### config.mk
export PLATFORM = ihp-sg13g2
export DESIGN_NAME = multicycle_controller
export DESIGN_NICKNAME = d
export VERILOG_FILES = /design/src/rtl/multicycle_controller.sv
export SDC_FILE = /design/constraint.sdc
export NUM_CORES = 1
export LEC_CHECK = 0
export BUFFER_PORTS_ARGS = -buffer_cell sg13g2_buf_2
export CAP_MARGIN = 15
export CORE_MARGIN = 22
export CORE_UTILIZATION = 48
export CTS_CLUSTER_DIAMETER = 30
export DETAILED_ROUTE_END_ITERATION = 8
export PLACE_DENSITY = 0.8
export RECOVER_POWER = 25
export SLEW_MARGIN = 20
export SYNTH_ARGS = -nofsm -noshare
export SYNTH_HDL_FRONTEND = slang
export SYNTH_SLANG_ARGS = --single-unit
### constraint.sdc
create_clock -name clk -period 1.25 [get_ports clk]
set_clock_uncertainty 0.1 [all_clocks]
set_input_delay 0.1875 -clock clk [delete_from_list [all_inputs] [get_ports clk]]
set_output_delay 0.1875 -clock clk [all_outputs]
set_load 0.005 [all_outputs]
### src/rtl/multicycle_controller.sv
// Multicycle control unit for an RV32I integer subset (R-type, I-ALU, LOAD, STORE).
// Sequences FETCH/DECODE/EXECUTE/MEM/WRITEBACK, traps on unsupported encodings and counts retired instructions.
module multicycle_controller #(
    parameter int ALU_CC_W = 4,
    parameter int CNT_W    = 16
) (
    input  logic                clk,
    input  logic                reset,
    input  logic [6:0]          opcode,
    input  logic [6:0]          funct7,
    input  logic [2:0]          funct3,
    input  logic                mem_ready,
    output logic                reg_write,
    output logic                mem2reg,
    output logic                alu_src,
    output logic                mem_write,
    output logic                mem_read,
    output logic [ALU_CC_W-1:0] alu_cc,
    output logic                pc_en,
    output logic                ir_en,
    output logic                illegal,
    output logic [CNT_W-1:0]    retired
);

    typedef enum logic [2:0] {
        S_FETCH     = 3'd0,
        S_DECODE    = 3'd1,
        S_EXECUTE   = 3'd2,
        S_MEM       = 3'd3,
        S_WRITEBACK = 3'd4,
        S_TRAP      = 3'd5
    } state_t;

    typedef enum logic [1:0] {
        CLS_R     = 2'd0,
        CLS_I     = 2'd1,
        CLS_LOAD  = 2'd2,
        CLS_STORE = 2'd3
    } class_t;

    localparam logic [6:0] OP_R     = 7'b0110011;
    localparam logic [6:0] OP_I     = 7'b0010011;
    localparam logic [6:0] OP_LOAD  = 7'b0000011;
    localparam logic [6:0] OP_STORE = 7'b0100011;
    localparam logic [6:0] F7_BASE  = 7'b0000000;
    localparam logic [6:0] F7_ALT   = 7'b0100000;

    localparam logic [3:0] CC_AND  = 4'b0000;
    localparam logic [3:0] CC_OR   = 4'b0001;
    localparam logic [3:0] CC_ADD  = 4'b0010;
    localparam logic [3:0] CC_XOR  = 4'b0011;
    localparam logic [3:0] CC_SLL  = 4'b0100;
    localparam logic [3:0] CC_SRL  = 4'b0101;
    localparam logic [3:0] CC_SUB  = 4'b0110;
    localparam logic [3:0] CC_SLT  = 4'b0111;
    localparam logic [3:0] CC_SLTU = 4'b1000;
    localparam logic [3:0] CC_SRA  = 4'b1101;

    state_t               r_state;
    state_t               w_next_state;
    class_t               r_class;
    logic [ALU_CC_W-1:0]  r_alu_cc;
    logic                 r_alu_src;
    logic [CNT_W-1:0]     r_retired;

    class_t               w_dec_class;
    logic [3:0]           w_dec_cc;
    logic                 w_dec_legal;
    logic                 w_retire;
    logic                 w_drive_alu;

    // funct3 to ALU op; alt selects SUB/SRA on the two funct3 codes that have a variant.
    function automatic logic [3:0] f3_to_cc(input logic [2:0] f3, input logic alt);
        case (f3)
            3'b000:  return alt ? CC_SUB : CC_ADD;
            3'b001:  return CC_SLL;
            3'b010:  return CC_SLT;
            3'b011:  return CC_SLTU;
            3'b100:  return CC_XOR;
            3'b101:  return alt ? CC_SRA : CC_SRL;
            3'b110:  return CC_OR;
            default: return CC_AND;
        endcase
    endfunction

    // NOTE: every signal written in an always_comb gets a default first, so no path can infer a latch.
    always_comb begin
        w_dec_class = CLS_R;
        w_dec_cc    = CC_ADD;
        w_dec_legal = 1'b1;
        case (opcode)
            OP_R: begin
                w_dec_class = CLS_R;
                w_dec_cc    = f3_to_cc(funct3, funct7 == F7_ALT);
                w_dec_legal = (funct7 == F7_BASE) ||
                              ((funct7 == F7_ALT) && (funct3 == 3'b000 || funct3 == 3'b101));
            end
            OP_I: begin
                w_dec_class = CLS_I;
                w_dec_cc    = (funct3 == 3'b000) ? CC_ADD : f3_to_cc(funct3, funct7 == F7_ALT);
                if (funct3 == 3'b001)
                    w_dec_legal = (funct7 == F7_BASE);
                else if (funct3 == 3'b101)
                    w_dec_legal = (funct7 == F7_BASE) || (funct7 == F7_ALT);
            end
            OP_LOAD:  w_dec_class = CLS_LOAD;
            OP_STORE: w_dec_class = CLS_STORE;
            default:  w_dec_legal = 1'b0;
        endcase
    end

    // NOTE: sequential state uses non-blocking assignments so every register samples pre-edge values.
    always_ff @(posedge clk or negedge reset) begin
        if (!reset) begin
            r_state <= S_FETCH;
        end else begin
            r_state <= w_next_state;
        end
    end

    // NOTE: the decode registers are reset too; they are few and keep alu_cc free of X after reset.
    always_ff @(posedge clk or negedge reset) begin
        if (!reset) begin
            r_class   <= CLS_R;
            r_alu_cc  <= '0;
            r_alu_src <= 1'b0;
            r_retired <= '0;
        end else begin
            if (r_state == S_DECODE) begin
                r_class   <= w_dec_class;
                r_alu_cc  <= ALU_CC_W'(w_dec_cc);
                r_alu_src <= (w_dec_class != CLS_R);
            end
            if (w_retire)
                r_retired <= r_retired + CNT_W'(1);
        end
    end

    assign w_drive_alu = (r_state == S_EXECUTE) || (r_state == S_MEM) || (r_state == S_WRITEBACK);
    assign w_retire    = (r_state == S_WRITEBACK) ||
                         ((r_state == S_MEM) && (r_class == CLS_STORE) && mem_ready);

    always_comb begin
        w_next_state = r_state;
        reg_write    = 1'b0;
        mem2reg      = 1'b0;
        mem_write    = 1'b0;
        mem_read     = 1'b0;
        pc_en        = 1'b0;
        ir_en        = 1'b0;
        case (r_state)
            S_FETCH: begin
                // Reset forces FETCH, so the IR load is held off until reset is released.
                ir_en        = reset;
                w_next_state = S_DECODE;
            end
            S_DECODE: begin
                w_next_state = w_dec_legal ? S_EXECUTE : S_TRAP;
            end
            S_EXECUTE: begin
                w_next_state = (r_class == CLS_LOAD || r_class == CLS_STORE) ? S_MEM : S_WRITEBACK;
            end
            S_MEM: begin
                mem_read  = (r_class == CLS_LOAD);
                mem_write = (r_class == CLS_STORE);
                if (mem_ready) begin
                    if (r_class == CLS_LOAD) begin
                        w_next_state = S_WRITEBACK;
                    end else begin
                        pc_en        = 1'b1;
                        w_next_state = S_FETCH;
                    end
                end
            end
            S_WRITEBACK: begin
                reg_write    = 1'b1;
                mem2reg      = (r_class == CLS_LOAD);
                pc_en        = 1'b1;
                w_next_state = S_FETCH;
            end
            S_TRAP: begin
                w_next_state = S_TRAP;
            end
            default: begin
                w_next_state = S_FETCH;
            end
        endcase
    end

    assign alu_cc  = w_drive_alu ? r_alu_cc : '0;
    assign alu_src = w_drive_alu ? r_alu_src : 1'b0;
    assign illegal = (r_state == S_TRAP);
    assign retired = r_retired;

endmodule

==> flow_metrics.env, run 1 <==
export IMPL_worstSetupPathType="reg2out"
export IMPL_yosysTopAreaCell="dfrbpq_1"
export IMPL_io_pins=48
export IMPL_clock_path_buffers=2
export IMPL_syn_avg_cell_area_um2=16.13
export IMPL_worstPathRequired_ps=960
export IMPL_place_congestion=0.5209
export IMPL_cp_top_family="simple AND/OR/NAND/NOR gates"
export IMPL_instances_no_fill=251
export IMPL_fin_crit_sh_pct=99.06
export IMPL_rsz0062_at_grt="yes"
export IMPL_max_freq_ghz=0.8076
export IMPL_ant_nets=0
export IMPL_path_cells="nor2b_2, nand2_2, o21ai_1, buf_2, and2_1, buf_2"
export IMPL_routed_via_density=5.713
export IMPL_die_h_um=119.6
export IMPL_layout_commonest_cell="buf_2"
export IMPL_cts_buffers=5
export IMPL_maxCapViolCount=0
export IMPL_drv_fanout=0
export IMPL_drv_slew=0
export IMPL_clockRootBuffer="buf_4"
export IMPL_multi_input_area_um2=1366
export IMPL_htreeDepth=2
export IMPL_max_slew_margin_pct=91.54
export IMPL_post_route_util_pct=64.30
export IMPL_fp_coreArea_um2=5412
export IMPL_end_kind="primary output"
export IMPL_synth_seq_cells=26
export IMPL_p_leak_nw=142.2
export IMPL_grt_use_total_pct=5.766
export IMPL_max_stage_delay_ps=200
export IMPL_taps=0
export IMPL_placed_area_um2=3315
export IMPL_slowest_stage="dfrbpq_2"
export IMPL_synth_fp_nets=190
export IMPL_hold_violations=0
export IMPL_finalSetupViolations=0
export IMPL_seqCellArea_um2=1277
export IMPL_clkLatencyLatePin_ps=190
export IMPL_placement_io_buffers=47
export IMPL_synth_top_area_share_pct=46.46
export IMPL_dp_hpwl_um=4671
export IMPL_synth_area_top_cells="dfrbpq_1 46%, xnor2_1 6.9%, nand2_1 5.3%"
export IMPL_path_common_cell="buf_2"
export IMPL_clkTransAtPathRegs_ps=50
export IMPL_syn_to_final_growth_pct=26.94
export IMPL_routed_wl_metal4_um=129
export IMPL_grt_ovfl_total=0
export IMPL_wl_metal2_um=3378
export IMPL_cp_max_fo=5
export IMPL_antenna_found_initial=0
export IMPL_cts_tree="built"
export IMPL_num_vias=1434
export IMPL_grt_max_degree=9
export IMPL_dieArea_um2=14300
export IMPL_nets=271
export IMPL_drive_above_1_share_pct=27.49
export IMPL_grt_pass1_wl_um=9028
export IMPL_crit_buf_inv=2
export IMPL_final_setup_worst_slack_ps=11.79
export IMPL_setup_tns_ps=0
export IMPL_cts_sinks=26
export IMPL_cp_start_kind="flop"
export IMPL_drc_errors=0
export IMPL_final_cell_area_um2=3480
export IMPL_grt_pass1_vias=1448
export IMPL_floorplan_initialDensity_pct=50.65
export IMPL_fp_dieW_um=119.6
export IMPL_final_cell_mix="50 x buf_2, 25 x buf_1, 24 x dfrbpq_1, 19 x nand2_1"
export IMPL_wl_um=5773
export IMPL_syn_inst=170
export IMPL_p_per_area_nw_per_um2=728.6
export IMPL_tightest_slew_ps=212.2
export IMPL_hp_class="in2reg"
export IMPL_period_minus_slack_ps=1238
export IMPL_diodes=0
export IMPL_wire_per_inst_um=23.00
export IMPL_metal3_length_um=2265
export IMPL_pre_cts_ws_ps=25.66
export IMPL_synth_area_um2=2742
export IMPL_cts_hold_buffers=0
export IMPL_outcome="complete, no violations"
export IMPL_yosysSeqAreaShare_pct=46.46
export IMPL_drtPass1Iterations=4
export IMPL_fillCellCount=278
export IMPL_vdd_ir_drop_max_mv=4.454
export IMPL_cp_data_arrival_time_ps=950
export IMPL_drt_first_iter_violations=95
export IMPL_place_inst=240
export IMPL_fp_row_count=19
export IMPL_yosysUniqueCellTypes=30
export IMPL_yosysWarnings=1
cells in the mapped netlist, drive strengths merged:
| library cell | instances |
|---|---|
| inv | 12 |
| nor3 | 5 |
| nand3 | 12 |
| and4 | 3 |
| a221oi | 2 |
| a21o | 5 |
| a22oi | 4 |
| mux2 | 1 |
| or3 | 1 |
| xor2 | 3 |
| and2 | 10 |
| nand2b | 4 |
| o21ai | 9 |
| dfrbpq | 26 |
| and3 | 1 |
| nor2 | 5 |
| or2 | 2 |
| or4 | 2 |
| nand2 | 21 |
| xnor2 | 13 |
| nor2b | 7 |
| nand4 | 8 |
| a21oi | 6 |
| buf | 3 |
| nor4 | 5 |
power breakdown:
group	internal, mW	total (mW)	switching [mW]
Sequential	1.34	1.42	0.0796
Clock	0.153	0.325	0.172
Combinational	0.372	0.793	0.420
Total	1.86	2.54	0.672
timing repair:
action | 4_1_cts | 5_1_grt
pin swaps | 1 | 11
setup buffers | 1 | 3
endpoints found under the setup margin | 5 | 13
resized for setup | 7 | 6
through the flow:
stage | power, mW | hold slack, ps
4_1_cts | 2.518 | 115.0
2_1_floorplan | 1.828 | 159.1
6_report | 2.536 | 122.9
3_3_place_gp | 2.137 | 169.0
5_1_grt | 2.662 | 119.8
3_5_place_dp | 2.156 | 171.5
state kept, by name (all words and copies together), names as in the netlist:
register	flops
retired	16
r_alu_src	1
r_state	3
r_class	2
r_alu_cc	4
worst min-delay path, cell delays in order:
cell and delay, ps:
buf_2 90, nand3_1 50, nand2_1 50
per-layer routing:
layer	global-route usage (%)	vias to the layer above	part of all wire, %
Metal1	-	776	-
Metal5	0	-	0
Metal3	8.546	29	39
Metal4	0	0	2.2
Metal2	15.41	629	59
final cells by class:
class	count	area share (%)
multi-input cells	129	39.26
flip-flops and latches	26	36.70
repair buffers	77	19.60
clock buffers	5	2.086
inverters	12	2.033
clock inverters	2	0.3128
cell families (layout without fill, tap and decap cells):
group / count (synthesis) / in the layout / share of synthesized area, %
XOR/XNOR: 16 / 16 / 8.472
AND/OR/NAND/NOR: 86 / 86 / 29.92
AO/OA/AOI/OAI: 26 / 26 / 10.12
multiplexers: 1 / 1 / 0.6618
flip-flops: 26 / 26 / 46.46
buffers and inverters: 15 / 96 / 4.368
path summary, 6_finish.rpt:
path,from,to,slack [ps],cells after the start
max in group asynchronous,reset,retired[7],590,2
setup reg to reg,r_state[1],retired[11],70,6
hold reg to reg,retired[15],retired[15],180,1
min in group asynchronous,reset,retired[6],180,1
setup / recovery,r_state[2],alu_src,10,6
hold / removal,funct3[0],r_alu_cc[3],120,3
No activity file was read; power rests on OpenSTA's default activity.
==> run 2: changes to the inputs <==
Settings changed: CORE_UTILIZATION 48 to 49, CTS_BUF_LIST from default to sg13g2_buf_2, PLACE_DENSITY 0.8 to 0.81.
==> flow_metrics.env, run 2 (synthesis gave the netlist of run 1 again) <==
export IMPL_outcome="complete, no violations"
export IMPL_metal3_length_um=2430
export IMPL_final_setup_worst_slack_ps=38.21
export IMPL_dp_hpwl_um=4594
export IMPL_clock_path_buffers=2
export IMPL_grt_max_degree=9
export IMPL_pre_cts_ws_ps=66.93
export IMPL_finalSetupViolations=0
export IMPL_drive_above_1_share_pct=30.28
export IMPL_path_common_cell="buf_2"
export IMPL_largest_reg_flops=16
export IMPL_fp_coreArea_um2=5343
export IMPL_antenna_found_initial=0
export IMPL_fillCellCount=279
export IMPL_p_int_mw=1.808
export IMPL_worstRegToRegCells=5
export IMPL_max_stage_delay_ps=210
export IMPL_clkLatencyLatePin_ps=200
export IMPL_io_pins=48
export IMPL_multi_input_area_um2=1379
export IMPL_routed_wl_metal4_um=73
export IMPL_drv_fanout=0
export IMPL_rr_startpoint="r_state[1]"
export IMPL_final_cell_mix="57 x buf_2, 23 x dfrbpq_1, 22 x buf_1, 16 x nand2_1"
export IMPL_cp_max_fo=5
export IMPL_post_route_util_pct=65.06
export IMPL_cp_data_arrival_time_ps=920
export IMPL_period_minus_slack_ps=1212
export IMPL_maxCapViolCount=0
export IMPL_max_slew_margin_pct=91.28
export IMPL_slowest_stage="dfrbpq_2"
export IMPL_p_per_area_nw_per_um2=710.5
export IMPL_taps=0
export IMPL_rsz0062_at_grt="yes"
export IMPL_wl_um=5673
export IMPL_cts_tree="built"
export IMPL_clockPowerShare_pct=10.0
export IMPL_floorplan_initialDensity_pct=51.31
export IMPL_wl_metal2_um=3170
export IMPL_grt_pass1_vias=1377
export IMPL_max_freq_ghz=0.8252
export IMPL_seqCellArea_um2=1279
export IMPL_ant_nets=0
export IMPL_switching_share_pct=26.79
export IMPL_diodes=0
export IMPL_fin_crit_sh_pct=96.94
export IMPL_num_vias=1398
export IMPL_cp_start_kind="flop"
export IMPL_p_seq_share_pct=57.3
export IMPL_grt_pass1_wl_um=8877
export IMPL_cp_top_family="simple AND/OR/NAND/NOR gates"
export IMPL_cts_hold_buffers=0
export IMPL_clkTransAtPathRegs_ps=70
export IMPL_r2r_slack_ps=70
export IMPL_grt_ovfl_total=0
export IMPL_tightest_slew_ps=218.7
export IMPL_hold_violations=0
export IMPL_drv_slew=0
export IMPL_clockRootBuffer="buf_2"
export IMPL_switchingPower_mw=0.6618
export IMPL_fp_dieW_um=118.8
export IMPL_layout_commonest_cell="buf_2"
export IMPL_crit_end="alu_cc[1]"
export IMPL_vdd_ir_drop_max_mv=10.61
export IMPL_cts_sinks=26
export IMPL_drtPass1Iterations=6
export IMPL_drc_errors=0
export IMPL_syn_to_final_growth_pct=26.80
export IMPL_nets=271
export IMPL_startpoint="r_state[2]"
export IMPL_placement_io_buffers=47
export IMPL_hp_class="in2reg"
export IMPL_end_kind="primary output"
export IMPL_p_leak_nw=135.6
export IMPL_crit_buf_inv=2
export IMPL_die_h_um=118.8
export IMPL_fp_row_count=19
export IMPL_place_congestion=0.5468
export IMPL_wire_per_inst_um=22.60
export IMPL_path_cells="nor2b_2, nand2_2, o21ai_1, buf_2, and2_1, buf_2"
export IMPL_dieArea_um2=14110
export IMPL_drt_first_iter_violations=79
export IMPL_power_total_mw=2.470
export IMPL_routed_via_density=5.570
export IMPL_cts_buffers=5
export IMPL_grt_use_total_pct=5.636
export IMPL_htreeDepth=2
export IMPL_worstSetupPathType="reg2out"
export IMPL_path_depth=6
export IMPL_r2r_end="retired[11]"
export IMPL_p_comb_share_pct=32.7
export IMPL_worstPathRequired_ps=960
## run 2: power by group through the flow
stage,Combinational (mW),Clock (mW),Sequential (mW)
after floorplan,0.384,0,1.44
after global placement,0.722,0,1.42
after detailed placement,0.735,0,1.43
after CTS,0.756,0.250,1.41
after global routing,0.900,0.281,1.43
final,0.807,0.247,1.42
## run 2: worst min path at each step
stage                      from           to  slack (ps)  depth (start not counted)
floorplan           r_alu_cc[3]  r_alu_cc[3]         160                          2
global placement    retired[15]  retired[15]         170                          1
detailed placement  r_alu_cc[2]  r_alu_cc[2]         180                          2
CTS                   funct3[0]  r_alu_cc[3]         100                          3
global route          funct3[0]  r_alu_cc[3]         100                          3
finish                funct3[0]  r_alu_cc[3]         100                          3
## run 2: area by class of cell
type                    count  share of cell area [%]
repair buffers             77                   19.68
inverters                  12                   2.244
clock buffers               5                   1.305
multi-input cells         129                   39.67
flip-flops and latches     26                   36.80
clock inverters             2                  0.3132
## run 2: what timing repair did
| action | CTS | global route |
|---|---|---|
| pin swaps | 0 | 13 |
| setup buffers | 0 | 5 |
| gates resized for setup | 5 | 16 |
| endpoints found under the setup margin | 6 | 21 |
| cloned | 0 | 0 |
## run 2: through the flow
stage          setup TNS, ps  cells  instance area (µm²)  hold WS (ps)
6_report                   0    251                 3476         99.87
5_1_grt               -181.9    251                 3476         96.68
4_1_cts                    0    246                 3380         98.29
3_5_place_dp               0    239                 3300         180.2
3_3_place_gp               0    239                 3300         168.8
2_1_floorplan              0    170                 2742         159.1
## run 2: worst reg2reg max path, stage by stage (launching register included)
cell      delay [ps]
dfrbpq_2         230
and2_2           130
nand4_1          150
a21oi_2          200
nand4_1          170
xnor2_1          110
## run 2: per-layer routing
metal / up-vias / global-route usage, % / part of all wire [%]
Metal3: 26 / 8.433 / 43
Metal4: 0 / 0 / 1.3
Metal1: 778 / - / -
Metal5: - / 0 / 0
Metal2: 594 / 14.95 / 56
==> run 3: changes to the inputs <==
Settings changed: CORE_UTILIZATION 49 to 50, PLACE_DENSITY 0.81 to 0.8.
Clock period 1.25 ns to 1.6 ns, I/O delays scaled along.
==> flow_metrics.env, run 3 (synthesis gave the netlist of run 1 again) <==
export IMPL_outcome="complete, no violations"
export IMPL_worstPathRequired_ps=1260
export IMPL_final_cell_area_um2=3235
export IMPL_htreeDepth=2
export IMPL_routed_via_density=5.722
export IMPL_fin_crit_sh_pct=88.62
export IMPL_grt_max_degree=9
export IMPL_fillCellCount=288
export IMPL_finalSetupViolations=0
export IMPL_p_leak_nw=144.9
export IMPL_grt_util_metal4_pct=0
export IMPL_crit_end="alu_src"
export IMPL_place_inst=223
export IMPL_drv_slew=0
export IMPL_fp_coreArea_um2=5309
export IMPL_drt_first_iter_violations=74
export IMPL_dieArea_um2=13940
export IMPL_dp_hpwl_um=4287
export IMPL_grt_ovfl_total=0
export IMPL_cts_sinks=26
export IMPL_worstSetupPathType="reg2out"
export IMPL_max_freq_ghz=0.7052
export IMPL_rr_startpoint="r_state[0]"
export IMPL_fp_row_count=19
export IMPL_r2r_end="retired[7]"
export IMPL_final_cell_mix="51 x buf_2, 26 x dfrbpq_1, 20 x nand2_1, 13 x inv_1, 13 x xnor2_1"
export IMPL_rsz0062_at_grt="no"
export IMPL_cts_buffers=5
export IMPL_tightest_slew_ps=241.1
export IMPL_p_per_area_nw_per_um2=551.9
export IMPL_instances_no_fill=230
export IMPL_grt_busiest_layer="Metal2"
export IMPL_drc_errors=0
export IMPL_path_cells="inv_1, o21ai_1, and2_1, buf_2"
export IMPL_taps=0
export IMPL_floorplan_initialDensity_pct=51.64
export IMPL_maxCapViolCount=0
export IMPL_placement_io_buffers=47
export IMPL_wl_um=5200
export IMPL_hold_depth=3
export IMPL_ant_nets=0
export IMPL_place_congestion=0.5517
export IMPL_diodes=0
export IMPL_period_minus_slack_ps=1418
export IMPL_cts_hold_buffers=0
export IMPL_vdd_ir_drop_max_mv=3.425
export IMPL_wire_per_inst_um=22.61
export IMPL_clkLatencyLatePin_ps=200
export IMPL_cp_top_family="flip-flops"
export IMPL_clockRootBuffer="buf_2"
export IMPL_drv_fanout=0
export IMPL_r2r_slack_ps=190
export IMPL_nets=250
export IMPL_path_depth=4
export IMPL_grt_pass1_vias=1334
export IMPL_max_stage_delay_ps=250
export IMPL_end_kind="primary output"
export IMPL_cp_data_arrival_time_ps=1080
export IMPL_worstRegToRegCells=6
export IMPL_gr_usage_metal2_pct=14.66
export IMPL_drtPass1Iterations=4
export IMPL_syn_to_final_growth_pct=18.00
export IMPL_layout_commonest_cell="buf_2"
export IMPL_fp_dieW_um=118.1
export IMPL_hp_class="in2reg"
export IMPL_antenna_found_initial=0
export IMPL_cp_max_fo=7
export IMPL_crit_buf_inv=2
export IMPL_placed_area_um2=3179
export IMPL_cts_tree="built"
export IMPL_die_h_um=118.1
export IMPL_grt_pass1_wl_um=8452
export IMPL_slowest_stage="dfrbpq_1"
export IMPL_hold_violations=0
export IMPL_io_pins=48
export IMPL_clkTransAtPathRegs_ps=70
export IMPL_num_vias=1316
export IMPL_grtUsagemetal3_pct=7.954
export IMPL_max_slew_margin_pct=90.38
export IMPL_startpoint="r_state[1]"
export IMPL_cp_start_kind="flop"
export IMPL_setup_tns_ps=0
export IMPL_clock_path_buffers=2
export IMPL_grt_use_total_pct=5.439
export IMPL_drive_above_1_share_pct=24.78
export IMPL_largest_reg_flops=16
run 3: changes by cell type in the layout (fill, tap and decap cells not counted), sizes merged:
cell and change:
buf -21
run 3: worst min-delay path by stage:
stage | from | to | slack (ps)
2_1_floorplan | r_alu_cc[3] | r_alu_cc[3] | 160
3_3_place_gp | retired[15] | retired[15] | 170
6_report | funct3[0] | r_alu_cc[3] | 150
3_5_place_dp | retired[12] | retired[12] | 180
4_1_cts | mem_ready | retired[0] | 140
5_1_grt | funct3[0] | r_alu_cc[3] | 140
run 3: stage by stage:
stage / power [mW] / hold WS, ps / util (%) / worst slack [ps]
6_report: 1.785 / 149.9 / 60.94 / 182.0
5_1_grt: 1.886 / 139.0 / 60.94 / 34.52
4_1_cts: 1.798 / 138.9 / 60.94 / 105.5
3_5_place_dp: 1.619 / 178.5 / 59.88 / 252.2
3_3_place_gp: 1.608 / 171.6 / 59.88 / 295.4
2_1_floorplan: 1.428 / 159.1 / - / 409.2
run 3: layout make-up:
| cell class | instances | area [µm²] | share of cell area (%) |
|---|---|---|---|
| inverters | 12 | 67.13 | 2.075 |
| multi-input cells | 129 | 1348 | 41.67 |
| clock inverters | 2 | 10.89 | 0.3365 |
| clock buffers | 5 | 45.36 | 1.402 |
| flip-flops and latches | 26 | 1274 | 39.37 |
| repair buffers | 56 | 489.9 | 15.14 |
run 3: what timing repair did:
item | 4_1_cts | 5_1_grt
endpoints found under the hold margin | 0 | 0
endpoints found under the setup margin | 0 | 5
gates resized for setup | 0 | 1
setup buffers | 0 | 0
run 3: power by group:
group	internal (mW)	total, mW	switching [mW]
registers	1.04	1.13	0.0962
clock network	0.0665	0.188	0.121
logic	0.218	0.465	0.246
run 3: routing by layer:
metal | up-vias | routed length (µm)
Metal5 | - | 0
Metal4 | 0 | 63
Metal3 | 17 | 2184
Metal2 | 561 | 2952
Metal1 | 738 | -
run 3: worst reg2reg max path, stage by stage (launching register included):
cell      delay [ps]
dfrbpq_1         280
nor2b_2          200
nand4_1          180
a21oi_2          170
buf_1            140
nand3_1          110
xnor2_1          110
